[config.mk]
export PLATFORM = asap7
export DESIGN_NAME = instr_sequencer
export DESIGN_NICKNAME = d
export VERILOG_FILES = /design/src/rtl/instr_sequencer.sv
export SDC_FILE = /design/constraint.sdc
export NUM_CORES = 1
export LEC_CHECK = 0
export BUFFER_PORTS_ARGS = -buffer_cell BUFx2_ASAP7_75t_R
export CORE_ASPECT_RATIO = 2
export CORE_MARGIN = 0.75
export CORE_UTILIZATION = 30
export CORNER = TC
export DETAILED_ROUTE_END_ITERATION = 8
export HOLD_SLACK_MARGIN = 6.0
export PLACE_DENSITY = 0.64
export REMOVE_ABC_BUFFERS = 1
export SETUP_SLACK_MARGIN = 10.0
export SLEW_MARGIN = 20
export SYNTH_ARGS = -nofsm -noshare
export SYNTH_HDL_FRONTEND = slang
export SYNTH_SLANG_ARGS = --single-unit
[constraint.sdc]
# times in ps, capacitances in fF
create_clock -name clock -period 254 [get_ports clock]
set_input_delay 12.7 -clock clock [delete_from_list [all_inputs] [get_ports clock]]
set_output_delay 12.7 -clock clock [all_outputs]
set_load 10 [all_outputs]
[src/rtl/instr_sequencer.sv]
// Fetch/decode/execute control sequencer with multi-cycle execute, hold/stall and ready gating.
// Interrupt entry between instructions is built only when SEQ_IRQ_EN is defined.
module instr_sequencer #(
  parameter int OPCODE_W   = 8,
  parameter int CYCLE_W    = 2,
  parameter int IRQ_CYCLES = 2
) (
  input  logic                clock,
  input  logic                reset,
  input  logic                ready,
  input  logic                hold,
  input  logic [OPCODE_W-1:0] opcode,
  input  logic [CYCLE_W-1:0]  exec_cycles,
  input  logic                irq_req,
  output logic                fetch,
  output logic                decode,
  output logic                execute,
  output logic                int_entry,
  output logic                irq_ack,
  output logic                instr_done,
  output logic [OPCODE_W-1:0] opcode_q,
  output logic [CYCLE_W-1:0]  cyc_left,
  output logic [2:0]          dbg_state
);

  localparam int IRQ_W = (IRQ_CYCLES > 1) ? $clog2(IRQ_CYCLES) : 1;

  typedef enum logic [2:0] {
    S_START  = 3'd0,
    S_INIT   = 3'd1,
    S_FETCH  = 3'd2,
    S_DECODE = 3'd3,
    S_EXEC   = 3'd4,
    S_IRQ    = 3'd5
  } state_e;

  state_e                state_q, state_d;
  logic [OPCODE_W-1:0]   opcode_d;
  logic [CYCLE_W-1:0]    cyc_left_q, cyc_left_d;

  // ready is a level qualifier with no valid side: FETCH completes, and each EXEC
  // cycle retires, only on a clock where ready=1 and hold=0.
`ifdef SEQ_IRQ_EN
  logic [IRQ_W-1:0]      irq_cnt_q, irq_cnt_d;
`else
  logic [IRQ_W-1:0]      unused_irq_cfg;
  assign unused_irq_cfg = IRQ_W'(IRQ_CYCLES - 1) ^ {IRQ_W{irq_req}};
`endif

  always_comb begin
    state_d    = state_q;
    opcode_d   = opcode_q;
    cyc_left_d = cyc_left_q;
    instr_done = 1'b0;
    irq_ack    = 1'b0;
`ifdef SEQ_IRQ_EN
    irq_cnt_d  = irq_cnt_q;
`endif
    if (!hold) begin
      case (state_q)
        S_START:  state_d = S_INIT;
        S_INIT:   state_d = S_FETCH;
        S_FETCH: begin
          if (ready) begin
            opcode_d = opcode;
            state_d  = S_DECODE;
          end
        end
        S_DECODE: begin
          cyc_left_d = exec_cycles;
          state_d    = S_EXEC;
        end
        S_EXEC: begin
          if (ready) begin
            if (cyc_left_q != '0) begin
              cyc_left_d = cyc_left_q - CYCLE_W'(1);
            end else begin
              instr_done = 1'b1;
              state_d    = S_FETCH;
`ifdef SEQ_IRQ_EN
              // Interrupts are only considered at the instruction boundary.
              if (irq_req) begin
                state_d   = S_IRQ;
                irq_cnt_d = IRQ_W'(IRQ_CYCLES - 1);
              end
`endif
            end
          end
        end
`ifdef SEQ_IRQ_EN
        S_IRQ: begin
          irq_ack = (irq_cnt_q == IRQ_W'(IRQ_CYCLES - 1));
          if (irq_cnt_q == '0) begin
            state_d = S_FETCH;
          end else begin
            irq_cnt_d = irq_cnt_q - IRQ_W'(1);
          end
        end
`endif
        default:  state_d = S_FETCH;
      endcase
    end
  end

  always_ff @(posedge clock or negedge reset) begin
    if (!reset) begin
      state_q    <= S_START;
      opcode_q   <= '0;
      cyc_left_q <= '0;
`ifdef SEQ_IRQ_EN
      irq_cnt_q  <= '0;
`endif
    end else begin
      state_q    <= state_d;
      opcode_q   <= opcode_d;
      cyc_left_q <= cyc_left_d;
`ifdef SEQ_IRQ_EN
      irq_cnt_q  <= irq_cnt_d;
`endif
    end
  end

  assign fetch     = (state_q == S_FETCH);
  assign decode    = (state_q == S_DECODE);
  assign execute   = (state_q == S_EXEC);
`ifdef SEQ_IRQ_EN
  assign int_entry = (state_q == S_IRQ);
`else
  assign int_entry = 1'b0;
`endif
  assign cyc_left  = cyc_left_q;
  assign dbg_state = state_q;

endmodule

[asap7_excerpts/config.mk]
# From asap7/config.mk (excerpt)
# The design's config.mk overrides what is set with ?=.
export DONT_USE_CELLS          = *x1p*_ASAP7* *xp*_ASAP7*
export DONT_USE_CELLS          += SDF* ICG*
export MIN_ROUTING_LAYER       ?= M2
export MIN_CLK_ROUTING_LAYER   ?= M4
export MAX_ROUTING_LAYER       ?= M7
[asap7_excerpts/tech.lef]
# From asap7/lef/asap7_tech_1x_201209.lef (excerpt)
LAYER M2
  TYPE ROUTING ;
  DIRECTION HORIZONTAL ;
  WIDTH 0.018 ;
  PITCH 0.045 0.036 ;
END M2
LAYER M3
  TYPE ROUTING ;
  DIRECTION VERTICAL ;
  PITCH 0.036 ;
  WIDTH 0.018 ;
END M3
LAYER M4
  TYPE ROUTING ;
  DIRECTION HORIZONTAL ;
  PITCH 0.048 ;
  WIDTH 0.024 ;
END M4
LAYER M5
  TYPE ROUTING ;
  DIRECTION VERTICAL ;
  PITCH 0.048 ;
  WIDTH 0.024 ;
END M5
LAYER M6
  TYPE ROUTING ;
  DIRECTION HORIZONTAL ;
  PITCH 0.064 ;
  WIDTH 0.032 ;
END M6
LAYER M7
  TYPE ROUTING ;
  DIRECTION VERTICAL ;
  PITCH 0.064 ;
  WIDTH 0.032 ;
  TYPE ROUTING ;
  DIRECTION VERTICAL ;
END M7
# From asap7/lef/asap7sc7p5t_28_R_1x_220121a.lef (excerpt)
SITE asap7sc7p5t
  CLASS CORE ;
  SIZE 0.054 BY 0.270 ;
END asap7sc7p5t
[asap7_excerpts/setRC.tcl]
# From asap7/setRC.tcl (excerpt)
# Resistance in kohm and capacitance in fF, per um of wire. Final timing uses extracted values instead.
set_layer_rc -layer M2 -resistance 4.62311E-02 -capacitance 1.84542E-01
set_layer_rc -layer M3 -resistance 3.63251E-02 -capacitance 1.53955E-01
set_layer_rc -layer M4 -resistance 2.03083E-02 -capacitance 1.89434E-01
set_layer_rc -layer M5 -resistance 1.93005E-02 -capacitance 1.71593E-01
set_layer_rc -layer M6 -resistance 1.18619E-02 -capacitance 1.76146E-01
set_layer_rc -layer M7 -resistance 1.25311E-02 -capacitance 1.47030E-01
set_wire_rc -signal -resistance 3.23151E-02 -capacitance 1.73323E-01
set_wire_rc -clock -resistance 5.13971E-02 -capacitance 1.44549E-01
[asap7_excerpts/cells.lib]
/* Parts of the Liberty data used for synthesis and timing (excerpt, values as in the source). It
   holds, for a selection of cell families, the type with the most total area after synthesis (run
   1). Some cells of the worst setup path after synthesis (run 1) are included. Some of that path's
   arcs have their delay table, in full. All files have the units and conditions of the first.
   Everything else is left out. */
/* asap7/lib/NLDM/asap7sc7p5t_OA_RVT_TT_nldm_211120.lib.gz */
library (asap7sc7p5t_OA_RVT_TT_nldm_211120) {
  delay_model : table_lookup;
  capacitive_load_unit (1,ff);
  leakage_power_unit : "1pW";
  time_unit : "1ps";
  voltage_unit : "1V";
  input_threshold_pct_fall : 50;
  input_threshold_pct_rise : 50;
  nom_temperature : 25;
  nom_voltage : 0.7;
  output_threshold_pct_fall : 50;
  output_threshold_pct_rise : 50;
  slew_lower_threshold_pct_fall : 10;
  slew_lower_threshold_pct_rise : 10;
  slew_upper_threshold_pct_fall : 90;
  slew_upper_threshold_pct_rise : 90;
  operating_conditions (PVT_0P7V_25C) {
    process : 1;
    temperature : 25;
    voltage : 0.7;
  }
  cell (OA21x2_ASAP7_75t_R) {
    area : 0.10206;
    leakage_power () {
      value : 177.822;
    }
    pin (Y) {
      direction : output;
      function : "(A1 * B) + (A2 * B)";
    }
    pin (A1) {
      direction : input;
      capacitance : 0.554684;
    }
    pin (A2) {
      direction : input;
      capacitance : 0.584891;
    }
    pin (B) {
      direction : input;
      capacitance : 0.572654;
    }
  }
}
/* asap7/lib/NLDM/asap7sc7p5t_SEQ_RVT_TT_nldm_220123.lib */
library (asap7sc7p5t_SEQ_RVT_TT_nldm_220123) {
  cell (DFFASRHQNx1_ASAP7_75t_R) {
    area : 0.37908;
    leakage_power () {
      value : 288.555;
    }
    pin (QN) {
      direction : output;
      function : "IQN";
    }
    pin (CLK) {
      direction : input;
      capacitance : 0.462899;
    }
    pin (D) {
      direction : input;
      capacitance : 0.561679;
    }
    pin (RESETN) {
      direction : input;
      capacitance : 0.73979;
    }
    pin (SETN) {
      direction : input;
      capacitance : 1.07945;
    }
    ff (IQN,IQNN) {
      clear : "!SETN";
      clocked_on : "CLK";
      next_state : "!D";
      preset : "!RESETN";
    }
  }
}
/* asap7/lib/NLDM/asap7sc7p5t_SIMPLE_RVT_TT_nldm_211120.lib.gz */
library (asap7sc7p5t_SIMPLE_RVT_TT_nldm_211120) {
  lu_table_template (delay_template_7x7_x1) {
    variable_1 : input_net_transition;
    variable_2 : total_output_net_capacitance;
  }
  cell (AND3x1_ASAP7_75t_R) {
    area : 0.08748;
    leakage_power () {
      value : 100.76;
    }
    pin (Y) {
      direction : output;
      function : "(A * B * C)";
    }
    pin (A) {
      direction : input;
      capacitance : 0.589755;
    }
    pin (B) {
      direction : input;
      capacitance : 0.553015;
    }
    pin (C) {
      direction : input;
      capacitance : 0.55229;
    }
  }
  cell (NAND2x1_ASAP7_75t_R) {
    area : 0.08748;
    leakage_power () {
      value : 91.2355;
    }
    pin (Y) {
      direction : output;
      function : "(!A) + (!B)";
      timing () {
        related_pin : "B";
        timing_sense : negative_unate;
        timing_type : combinational;
        cell_rise (delay_template_7x7_x1) {
          index_1 ("5, 10, 20, 40, 80, 160, 320");
          index_2 ("0.72, 1.44, 2.88, 5.76, 11.52, 23.04, 46.08");
          values ( \
            "8.419, 11.4826, 17.3441, 28.825, 51.5979, 97.0323, 187.847", \
            "10.162, 13.1686, 19.0423, 30.5922, 53.3917, 98.8044, 189.635", \
            "13.3084, 16.7799, 22.6515, 34.1504, 57.0868, 102.469, 193.251", \
            "17.7759, 22.5123, 29.8862, 41.8162, 64.6018, 110.272, 200.694", \
            "24.1527, 30.6965, 40.686, 55.8825, 79.3889, 124.63, 215.237", \
            "33.4962, 42.2914, 56.0224, 77.1194, 108.249, 155.287, 246.146", \
            "47.5216, 58.9688, 78.0247, 106.629, 149.89, 212.137, 307.112" \
          );
        }
      }
    }
    pin (A) {
      direction : input;
      capacitance : 0.990183;
    }
    pin (B) {
      direction : input;
      capacitance : 0.990331;
    }
  }
  cell (OR5x1_ASAP7_75t_R) {
    area : 0.11664;
    pin (Y) {
      direction : output;
      function : "(A) + (B) + (C) + (D) + (E)";
      timing () {
        related_pin : "A";
        timing_sense : positive_unate;
        timing_type : combinational;
        cell_fall (delay_template_7x7_x1) {
          index_1 ("5, 10, 20, 40, 80, 160, 320");
          index_2 ("0.72, 1.44, 2.88, 5.76, 11.52, 23.04, 46.08");
          values ( \
            "36.8071, 41.353, 48.6272, 60.4878, 81.0012, 119.188, 194.038", \
            "37.5952, 42.1319, 49.4016, 61.2732, 81.7868, 119.969, 194.811", \
            "39.6662, 44.2094, 51.4692, 63.3391, 83.8925, 122.037, 196.901", \
            "45.0645, 49.4377, 56.6735, 68.7139, 89.2753, 127.391, 202.287", \
            "54.0777, 58.7202, 66.1094, 78.1715, 98.5103, 136.784, 211.576", \
            "67.3983, 72.0429, 79.4528, 91.5553, 112.456, 150.986, 225.877", \
            "86.2569, 91.3005, 98.9752, 111.239, 132.192, 170.899, 246.521" \
          );
        }
      }
    }
    pin (A) {
      direction : input;
      capacitance : 0.516661;
    }
    pin (B) {
      direction : input;
      capacitance : 0.469667;
    }
    pin (C) {
      direction : input;
      capacitance : 0.468006;
    }
    pin (D) {
      direction : input;
      capacitance : 0.468636;
    }
    pin (E) {
      direction : input;
      capacitance : 0.505944;
    }
  }
}
# Word-level counts from Yosys, hierarchy flattened
# Index checks and enable logic that the tools add are counted.
# totals
ff_bits	13
in_bits	15
# classes
add_sub_neg	1
eq_ne	7
muxes	11
bitwise_logic	1
n_reduce_logical	6
# op_table
operator	count
$pmux 3 s4	1
$mux 3	3
$reduce_and 4->1	2
$eq 3x2->1 const B	2
$ne 2x2->1 const B	3
$mux 1	4
$mux 2	2
$pmux 2 s2	1
$reduce_bool 2->1	2
$eq 3x3->1 const B	1
$logic_not 3->1	1
$reduce_and 3->1	1
$ne 2x1->1 const B	1
$sub 2x1->2 const B	1
$not 1->1	1

# Logic depth before layout (Yosys ltp)
# Gate-level depths: netlist (run 1).
# logic_depth
depth_word	5
ltp_mapped	7

# Least setup slack after synthesis (run 1)
# Ideal clock, no wire load.
# synth_timing
path_type	register to register
start	register state_q[0], in the netlist dbg_state[0]
end	register opcode_q[5]
setup_ps	18.8
t_arrival_ps	234.3
t_required_ps	235.2
slack_ps	0.9
path_stages_with_launch	7
path_buffers	2
period_less_slack_ps	253.1
path_cell_list	DFFASRHQNx1 -> INVx2 -> OR5x1 -> BUFx6f -> BUFx12f -> NAND2x1 -> OA21x2
# synth_via
elab_chain_len	2
# synth_rtl
element	line	text
from (decl)	37	state_e state_q, state_d;
from (signal assigned)	114	state_q <= state_d;
$eq 3x2->1	60	case (state_q)
$reduce_and 3->1 (no line)	-	
to (signal assigned)	115	opcode_q <= opcode_d;
to (decl)	21	output logic [OPCODE_W-1:0] opcode_q,
# Every way passes these cells.
# A chain may end at the register's enable or synchronous reset.

# Worst setup path after layout (run 1)
# layout_timing
start	register state_q[2], in the netlist dbg_state[2]
end	register opcode_q[5]
# Same word-level chain as after synthesis.

# Cells and area after synthesis (run 1), for the excerpt's cell types
# synth_cells_by_type
lib_cell	count	total_area_um2
DFFASRHQNx1	13	4.928
OA21x2	11	1.123
NAND2x1	10	0.875
AND3x1	6	0.525
OR5x1	1	0.117
types not in the excerpt (19)	37	3.178
total	78	10.745

# Slew, load and delay along the worst setup path after synthesis (run 1)
# Ideal clock, no wire load.
# synth_path_start
path_type	register to register
launch_clock_arrival_ps	0.0
# synth_arcs
lib_cell	pins	edges	input_slew_ps	output_load_fF	arc_delay_ps
DFFASRHQNx1	CLK -> QN	rise -> rise	0.0	3.87	68.1
INVx2	A -> Y	rise -> fall	47.6	12.76	39.1
OR5x1	A -> Y	fall -> fall	50.2	1.20	50.4
BUFx6f	A -> Y	fall -> fall	20.3	8.28	25.2
BUFx12f	A -> Y	fall -> fall	14.2	6.66	20.0
NAND2x1	B -> Y	fall -> rise	9.2	0.57	9.3
OA21x2	B -> Y	rise -> rise	16.9	0.56	22.3
# synth_path_end
t_arrival_ps	234.3
t_required_ps	235.2
slack_ps	0.9

==> results.toml, run 1 <==
[routing]
drt_iter0_markers = 6
route.m4.wl_um = 21
firstDrtPassIters = 2
wl_per_cell_um = 1.16
via_per_inst = 4.45
wl_m3_um = 132
top_layer = "M5"
drc = 0
wl_m2_um = 75
vias = 912
antenna_left = 0
wl_um = 238

[final_layout]
n_antenna_cell = 0
drive_gt1_frac = 0.538
regArea_sq_um = 4.93
nFillCells = 191
area_growth_pct = 59.7
nets = 159
multiInputGateArea_sq_um = 4.56

[worst_setup_path]
startpoint = "dbg_state[2]"
r2r_end = "opcode_q[5]"
path_class = "reg2reg"
start_kind = "register"
slowest_stage = "DFFASRHQNx1"
worstPathArrival_ps = 268
crit_required_ps = 279
rr_startpoint = "dbg_state[2]"
cp.buffers_inverters = 3
critPathCaptureType = "register"
critical-path-top-delay-family = "flip-flops"
r2r_slack_ps = 11
cp_cell_sequence = "INVx6, BUFx3, OR5x1, BUFx6f, NAND2x1, OA21x2"
r2r_cells = 6
cp_slowest_stage_delay_ps = 78
worstPathMaxFanout = 8

[synthesis]
synthArstFlopShare = 1.00
synth_cell_types = 24
ys.flop_type = "DFFASRHQNx1"
synth_area_sq_um = 10.7
synth_warnings = 1
ys_seq_elements = 13
synth-xor-area-share = 0
postSynthCellCount = 78
synth-simple-area-share = 0.247
synth_comb_area_leader = "simple AND/OR/NAND/NOR gates"
synth-compound-area-share = 0.151
syn_avg_cell_area_sq_um = 0.138
yosysSeqAreaShare = 0.459
yosys.area_share.adder = 0

[hold_path]
worstHoldPathType = "in2reg"
hold_start = "opcode[6]"
whs_path_depth = 3
worstHoldEndpoint = "opcode_q[6]"

[global_route]
grt_pass1_wl_um = 389
grt_max_degree = 17
grt_usage = 0.0527
overflow = 0
grt_pass1_vias = 942

[sta]
fin_tns_setup_ps = 0
slew_violations = 0
rsz0062_at_grt = "true"
relSlewSlack = 0.796
finalCritPeriodShare = 0.955
setup_violations = 0
fmax_mhz = 4120
hold_viol = 0
worstMarginPinSlew_ps = 65.3
fin_crit_ps = 243
worst_slack_ps = 11.4
finClkSkew_ps = 2.48

[clocking]
cts.clk_slew.worst_paths_ps = 23
clk_path_buf_depth = 2
clock_latency_ps = 41
cts-buffers-inserted = 3
h-tree-depth = 1
cts_sinks = 13
cts_tree = "done"
clockRootBuffer = "BUFx2"

[placement]
hpwl_um = 171
place_congestion = 0.458
dp_worst_setup_slack_ps = 21.5
portBuffers = 30

[power]
peakVddDrop_mv = 7.54
pwr_density_cell_mw_per_mm2 = 27700
leakagePower_nw = 12.2

[outcome]
status = "completed"

[die]
row_count = 31
start_util = 0.305
io_pins = 34
die-area_sq_um = 57.1
fp.dieH_um = 9.96
die_w_um = 5.73
core_sq_um = 35.3

[job]
drv_cap = 0
==> routing by layer <==
| layer | up-vias | GRT usage |
|---|---|---|
| M1 | 365 | - |
| M2 | 481 | 0.0968 |
| M3 | 53 | 0.113 |
| M4 | 13 | 0.0161 |
| M5 | 0 | 0.0307 |
| M6 | 0 | 0 |
| M7 | - | 0 |
==> cell type report <==
cell class / instances / area share
Timing Repair Buffer: 53 / 0.242
Tap cell: 62 / 0.105
Multi-Input combinational cell: 43 / 0.266
Tie cell: 15 / 0.0382
Sequential cell: 13 / 0.287
Inverter: 15 / 0.0442
Clock buffer: 4 / 0.0170
==> how the worst max path moves through the flow <==
stage,slack (ps),depth (start not counted),end
floorplan,-27,4,opcode_q[0]
global placement,22,5,opcode_q[6]
detailed placement,21,5,opcode_q[2]
CTS,8,4,instr_done
global route,7,4,instr_done
finish,11,6,opcode_q[5]
==> timing repair <==
item | 4_1_cts | 5_1_grt
endpoints found under the hold margin | 24 | 2
endpoints found under the setup margin | 1 | 10
hold buffers | 13 | 2
gates resized for setup | 5 | 4
cloned | 0 | 1
pin swaps | 0 | 1
setup buffers | 3 | 2
==> cell usage in the layout, fill, tap and decap left out, types with 2 or more instances in the layout <==
cell and n:
INVx2 2, AND3x1 6, NAND2x1 8, BUFx3 5
TIEHIx1 13, TIELOx1 2, INVx1 12, BUFx6f 3
BUFx2 49, OR3x1 2, AO21x1 3, NAND2x2 2
OA21x2 11, DFFASRHQNx1 13
==> logic make-up (layout without fill, tap and decap cells) <==
family / count (synthesis) / in the layout
simple gates: 27 / 27
buf+inv: 20 / 72
compound gates: 16 / 16
flops: 13 / 13
other cells: 2 / 15
==> Yosys cell counts, types with 2 or more instances <==
cell type | instances | area (sq um)
AND5x1 | 2 | 0.233
INVx2 | 2 | 0.117
OR3x1 | 2 | 0.175
BUFx6f | 2 | 0.292
DFFASRHQNx1 | 13 | 4.93
NAND2x1 | 10 | 0.875
AO21x1 | 3 | 0.262
BUFx2 | 2 | 0.146
AND3x1 | 6 | 0.525
INVx1 | 12 | 0.525
OA21x2 | 11 | 1.12
==> sequential cells by signal, summed over array words and instances (netlist names) <==
signal     cells
cyc_left       2
opcode_q       8
dbg_state      3
==> through the flow <==
| stage | instances | power [W] | cell area [sq um] | hold slack (ps) | util |
|---|---|---|---|---|---|
| 3_3_place_gp | 180 | 0.000413 | 14.8 | 19.7 | 0.419 |
| 5_1_grt | 205 | 0.000490 | 17.2 | 5.83 | 0.487 |
| 4_1_cts | 200 | 0.000460 | 16.6 | 7.31 | 0.470 |
| 3_5_place_dp | 180 | 0.000415 | 14.8 | 20.2 | 0.419 |
| 2_1_floorplan | 86 | 0.000358 | 10.6 | -8.46 | - |
| 6_report | 205 | 0.000475 | 17.2 | 8.55 | 0.487 |
==> tightest hold or removal path, delay by kind of cell <==
kind,cells,cell delay (ps)
AO/OA/AOI/OAI,1,22
buffers and inverters,2,32
==> where the power goes <==
group | total (W) | switching, W | internal (W)
Clock | 0.0000349 | 0.0000190 | 0.0000160
Combinational | 0.000313 | 0.000204 | 0.000109
Sequential | 0.000127 | 0.0000249 | 0.000102
Note: power is estimated with default switching activity, not from simulation.
==> run 2: changes to the inputs <==
--- a/config.mk
+++ b/config.mk
@@ -5,14 +5,14 @@
 export SDC_FILE = /design/constraint.sdc
 export NUM_CORES = 1
 export LEC_CHECK = 0
-export BUFFER_PORTS_ARGS = -buffer_cell BUFx2_ASAP7_75t_R
-export CORE_ASPECT_RATIO = 2
 export CORE_MARGIN = 0.75
 export CORE_UTILIZATION = 30
 export CORNER = TC
 export DETAILED_ROUTE_END_ITERATION = 8
+export DONT_BUFFER_PORTS = 1
+export GPL_TIMING_DRIVEN = 0
 export HOLD_SLACK_MARGIN = 6.0
-export PLACE_DENSITY = 0.64
+export PLACE_DENSITY = 0.55
 export REMOVE_ABC_BUFFERS = 1
 export SETUP_SLACK_MARGIN = 10.0
 export SLEW_MARGIN = 20
==> results.toml, run 2 (synthesis gave the netlist of run 1 again) <==
[outcome]
status = "completed"

[routing]
via_per_inst = 5.13
route.m4.wl_um = 27
vias = 851
firstDrtPassIters = 2
wl_m3_um = 108
wl_per_cell_um = 1.40
wl_m2_um = 87
antenna_left = 0
drc = 0
wl_um = 232
drt_iter0_markers = 2

[final_layout]
n_antenna_cell = 0
nets = 140
nFillCells = 189
regArea_sq_um = 4.93
drive_gt1_frac = 0.540
largest_reg_flops = 8
final_cell_mix = "32 x BUFx2, 13 x DFFASRHQNx1, 13 x TIEHIx1"
layout_commonest_cell = "BUFx2"
regMostFlops = "opcode_q"
fin_area_sq_um = 15.7
area_growth_pct = 46.0
multiInputGateArea_sq_um = 5.16

[sta]
finClkSkew_ps = 2.65
slew_violations = 0
fmax_mhz = 3990
finalCritPeriodShare = 0.986
relSlewSlack = 0.676
fin_crit_ps = 250
hold_viol = 0
setup_violations = 0
worstMarginPinSlew_ps = 104
worst_slack_ps = 3.64
rsz0062_at_grt = "true"

[clocking]
cts-buffers-inserted = 3
cts_sinks = 13
h-tree-depth = 1
clk_path_buf_depth = 2
cts.clk_slew.worst_paths_ps = 23
clockRootBuffer = "BUFx2"
cts_tree = "done"
clock_latency_ps = 41

[die]
fp.dieH_um = 7.48
row_count = 21
core_sq_um = 33.7
die_w_um = 7.48
start_util = 0.319
io_pins = 34
die-area_sq_um = 56.0

[global_route]
overflow = 0
grt_pass1_wl_um = 368
grt_max_degree = 16
grt_usage = 0.0521
grt_pass1_vias = 854

[job]
drv_cap = 0

[worst_setup_path]
worstPathMaxFanout = 5
start_kind = "register"
worstPathArrival_ps = 238
crit_required_ps = 241
critPathCaptureType = "output pin"
path_class = "reg2out"

[placement]
place_congestion = 0.492
portBuffers = 0
dp_worst_setup_slack_ps = -52.4
placed_cell_area_sq_um = 11.8
hpwl_um = 144

[hold_path]
worstHoldPathType = "in2reg"

[power]
leakagePower_nw = 10.9
peakVddDrop_mv = 5.97
pwr_density_cell_mw_per_mm2 = 28700
[run 2: final timing paths]
| path | start | end | slack (ps) | cells past startpoint |
|---|---|---|---|---|
| worst min register to register | opcode_q[3] | opcode_q[3] | 70 | 2 |
| worst min-delay path | opcode[5] | opcode_q[5] | 9 | 3 |
| worst max register to register | dbg_state[0] | opcode_q[5] | 4 | 5 |
| worst max-delay path | dbg_state[2] | instr_done | 4 | 3 |
| max in group asynchronous | reset | dbg_state[0] | 215 | 4 |
| min in group asynchronous | reset | opcode_q[0] | 17 | 4 |
[run 2: final cells by class]
| class | instances | area share |
|---|---|---|
| sequential | 13 | 0.314 |
| tie | 15 | 0.0418 |
| tap | 42 | 0.0781 |
| inverter | 15 | 0.0511 |
| clock buffer | 4 | 0.0186 |
| timing repair buffer | 34 | 0.167 |
| multi-input combinational | 43 | 0.329 |
[run 2: report_power, final]
part | internal, W | switching, W | leakage, nW
sequential | 0.000102 | 0.0000345 | 2.41
combinational | 0.0000863 | 0.000192 | 8.23
clock | 0.0000160 | 0.0000187 | 0.273
total | 0.000205 | 0.000246 | 10.9
[run 2: critical path, cell delays in order, from the launching register on]
cell and delay [ps]:
DFFASRHQNx1 81, INVx6 27, AND5x2 44, AND3x4 42
[run 2: layer usage]
metal,part of all wire,track usage
M2,0.38,0.0959
M3,0.47,0.107
M4,0.12,0.0295
M5,0.039,0.0241
M6,0,0
M7,0,0
[run 2: what timing repair did]
item | CTS | global route
gates resized for setup | 8 | 10
hold buffers | 26 | 2
endpoints found under the setup margin | 13 | 13
endpoints found under the hold margin | 26 | 2
setup buffers | 5 | 0
cloned | 0 | 1
pin swaps | 2 | 3
[run 2: through the flow]
stage / instances / total power, W / TNS (ps) / util / hold WS [ps]
after global routing: 166 / 0.000466 / -8.20 / 0.466 / 6.84
after global placement: 128 / 0.000371 / -407 / 0.352 / -8.21
after detailed placement: 128 / 0.000372 / -415 / 0.352 / -8.22
after floorplan: 86 / 0.000358 / -216 / - / -8.46
after CTS: 163 / 0.000434 / 0 / 0.442 / 7.48
final: 166 / 0.000450 / 0 / 0.466 / 9.00
==> run 3: changes to the inputs <==
--- a/config.mk
+++ b/config.mk
@@ -12,7 +12,7 @@
 export DONT_BUFFER_PORTS = 1
 export GPL_TIMING_DRIVEN = 0
 export HOLD_SLACK_MARGIN = 6.0
-export PLACE_DENSITY = 0.55
+export PLACE_DENSITY_LB_ADDON = 0.12
 export REMOVE_ABC_BUFFERS = 1
 export SETUP_SLACK_MARGIN = 10.0
 export SLEW_MARGIN = 20
==> results.toml, run 3 (synthesis gave the netlist of run 1 again) <==
[final_layout]
regMostFlops = "opcode_q"
final_cell_mix = "36 x BUFx2, 13 x DFFASRHQNx1, 13 x TIEHIx1"
instances_no_fill = 169
largest_reg_flops = 8
drive_gt1_frac = 0.543
area_growth_pct = 46.1
layout_commonest_cell = "BUFx2"
n_antenna_cell = 0
nets = 143

[worst_setup_path]
worstPathArrival_ps = 234
cp_slowest_stage_delay_ps = 80
slowest_stage = "DFFASRHQNx1"
r2r_slack_ps = 9
cp.buffers_inverters = 1
critical-path-top-delay-family = "simple AND/OR/NAND/NOR gates"
startpoint = "dbg_state[2]"
worstPathMaxFanout = 5
start_kind = "register"
cp_cell_sequence = "INVx6, AND5x2, AND3x4"
critPathCaptureType = "output pin"
rr_startpoint = "dbg_state[2]"
crit_required_ps = 241
r2r_cells = 5
path_class = "reg2out"
path_depth = 3

[clocking]
cts_sinks = 13
cts.clk_slew.worst_paths_ps = 23
clock_latency_ps = 41
cts-buffers-inserted = 3
clk_path_buf_depth = 2
cts_tree = "done"
clockRootBuffer = "BUFx2"
h-tree-depth = 1

[power]
p_seq_frac = 0.292
comb_power_share = 0.630
p_clk_frac = 0.078
p_sw_w = 0.000246
pwr_density_cell_mw_per_mm2 = 29000
switching_share = 0.541
leakagePower_nw = 10.9
peakVddDrop_mv = 6.07
p_int_w = 0.000209

[sta]
setup_violations = 0
relSlewSlack = 0.674
rsz0062_at_grt = "true"
finClkSkew_ps = 1.97
hold_viol = 0
slew_violations = 0
fmax_mhz = 4050
finalCritPeriodShare = 0.972
fin_tns_setup_ps = 0
worstMarginPinSlew_ps = 104
fin_crit_ps = 247

[global_route]
grt_usage = 0.0487
grt_pass1_wl_um = 349
overflow = 0
grt_max_degree = 17
grt_pass1_vias = 859

[hold_path]
worstHoldPathType = "in2reg"
whs_path_depth = 3
hold_start = "hold"

[routing]
drt_iter0_markers = 11
top_layer = "M5"
drc = 0
wl_um = 228
route.m4.wl_um = 15
wl_m3_um = 112
antenna_left = 0
wl_m2_um = 86
wl_per_cell_um = 1.35
vias = 861
firstDrtPassIters = 2
via_per_inst = 5.09

[placement]
portBuffers = 0
place_congestion = 0.496
dp.cells = 128
hpwl_um = 145

[die]
start_util = 0.319
die_w_um = 7.48
core_sq_um = 33.7
row_count = 21
die-area_sq_um = 56.0
fp.dieH_um = 7.48
io_pins = 34

[job]
drv_cap = 0

[outcome]
status = "completed"
-- run 3: changes by cell type in the layout (fill, tap and decap cells not counted), sizes merged --
cell and change:
BUF +3
-- run 3: timing repair --
action,in CTS,in global routing
hold endpoints to repair,26,4
resized for setup,8,7
pin swaps,1,2
gates cloned,0,1
setup endpoints to repair,12,12
hold buffers,27,4
setup buffers,5,0
-- run 3: worst min-delay path, stage by stage --
cell and delay (ps):
BUFx2 16, AO21x1 19, BUFx2 18
-- run 3: metal layers --
metal,vias to the layer above,GRT usage
M1,333,-
M2,455,0.0946
M3,48,0.0975
M4,25,0.0206
M5,0,0.0272
M6,0,0
M7,-,0
-- run 3: path summary, 6_finish.rpt --
check | endpoint
max | instr_done
max in group asynchronous | cyc_left[0]
min | dbg_state[0]
min reg2reg | opcode_q[4]
max reg2reg | opcode_q[4]
min in group asynchronous | opcode_q[5]
-- run 3: metrics by stage --
step	util	total power, W	cell area, sq um	worst slack (ps)	hold WS [ps]
after floorplan	-	0.000358	10.6	-27.0	-8.46
after global placement	0.352	0.000371	11.8	-49.3	-8.22
after detailed placement	0.352	0.000372	11.8	-51.5	-8.18
after CTS	0.446	0.000444	15.0	0.285	6.29
after global routing	0.466	0.000471	15.7	-1.08	6.09
final	0.466	0.000455	15.7	7.14	7.84
-- run 3: power groups by stage --
stage | sequential [W] | clock (W) | combinational [W]
final | 0.000133 | 0.0000353 | 0.000287
after global routing | 0.000136 | 0.0000381 | 0.000297
after CTS | 0.000130 | 0.0000364 | 0.000278
after detailed placement | 0.000139 | 0 | 0.000233
after global placement | 0.000138 | 0 | 0.000233
after floorplan | 0.000134 | 0 | 0.000224
-- run 3: final cells by class --
cell class | count | area [sq um]
fillers | 190 | 18.0
multi-input cells | 43 | 4.90
well taps | 42 | 1.22
tie cells | 15 | 0.656
repair buffers | 37 | 2.89
flip-flops and latches | 13 | 4.93
inverters | 15 | 0.816
clock buffers | 4 | 0.292
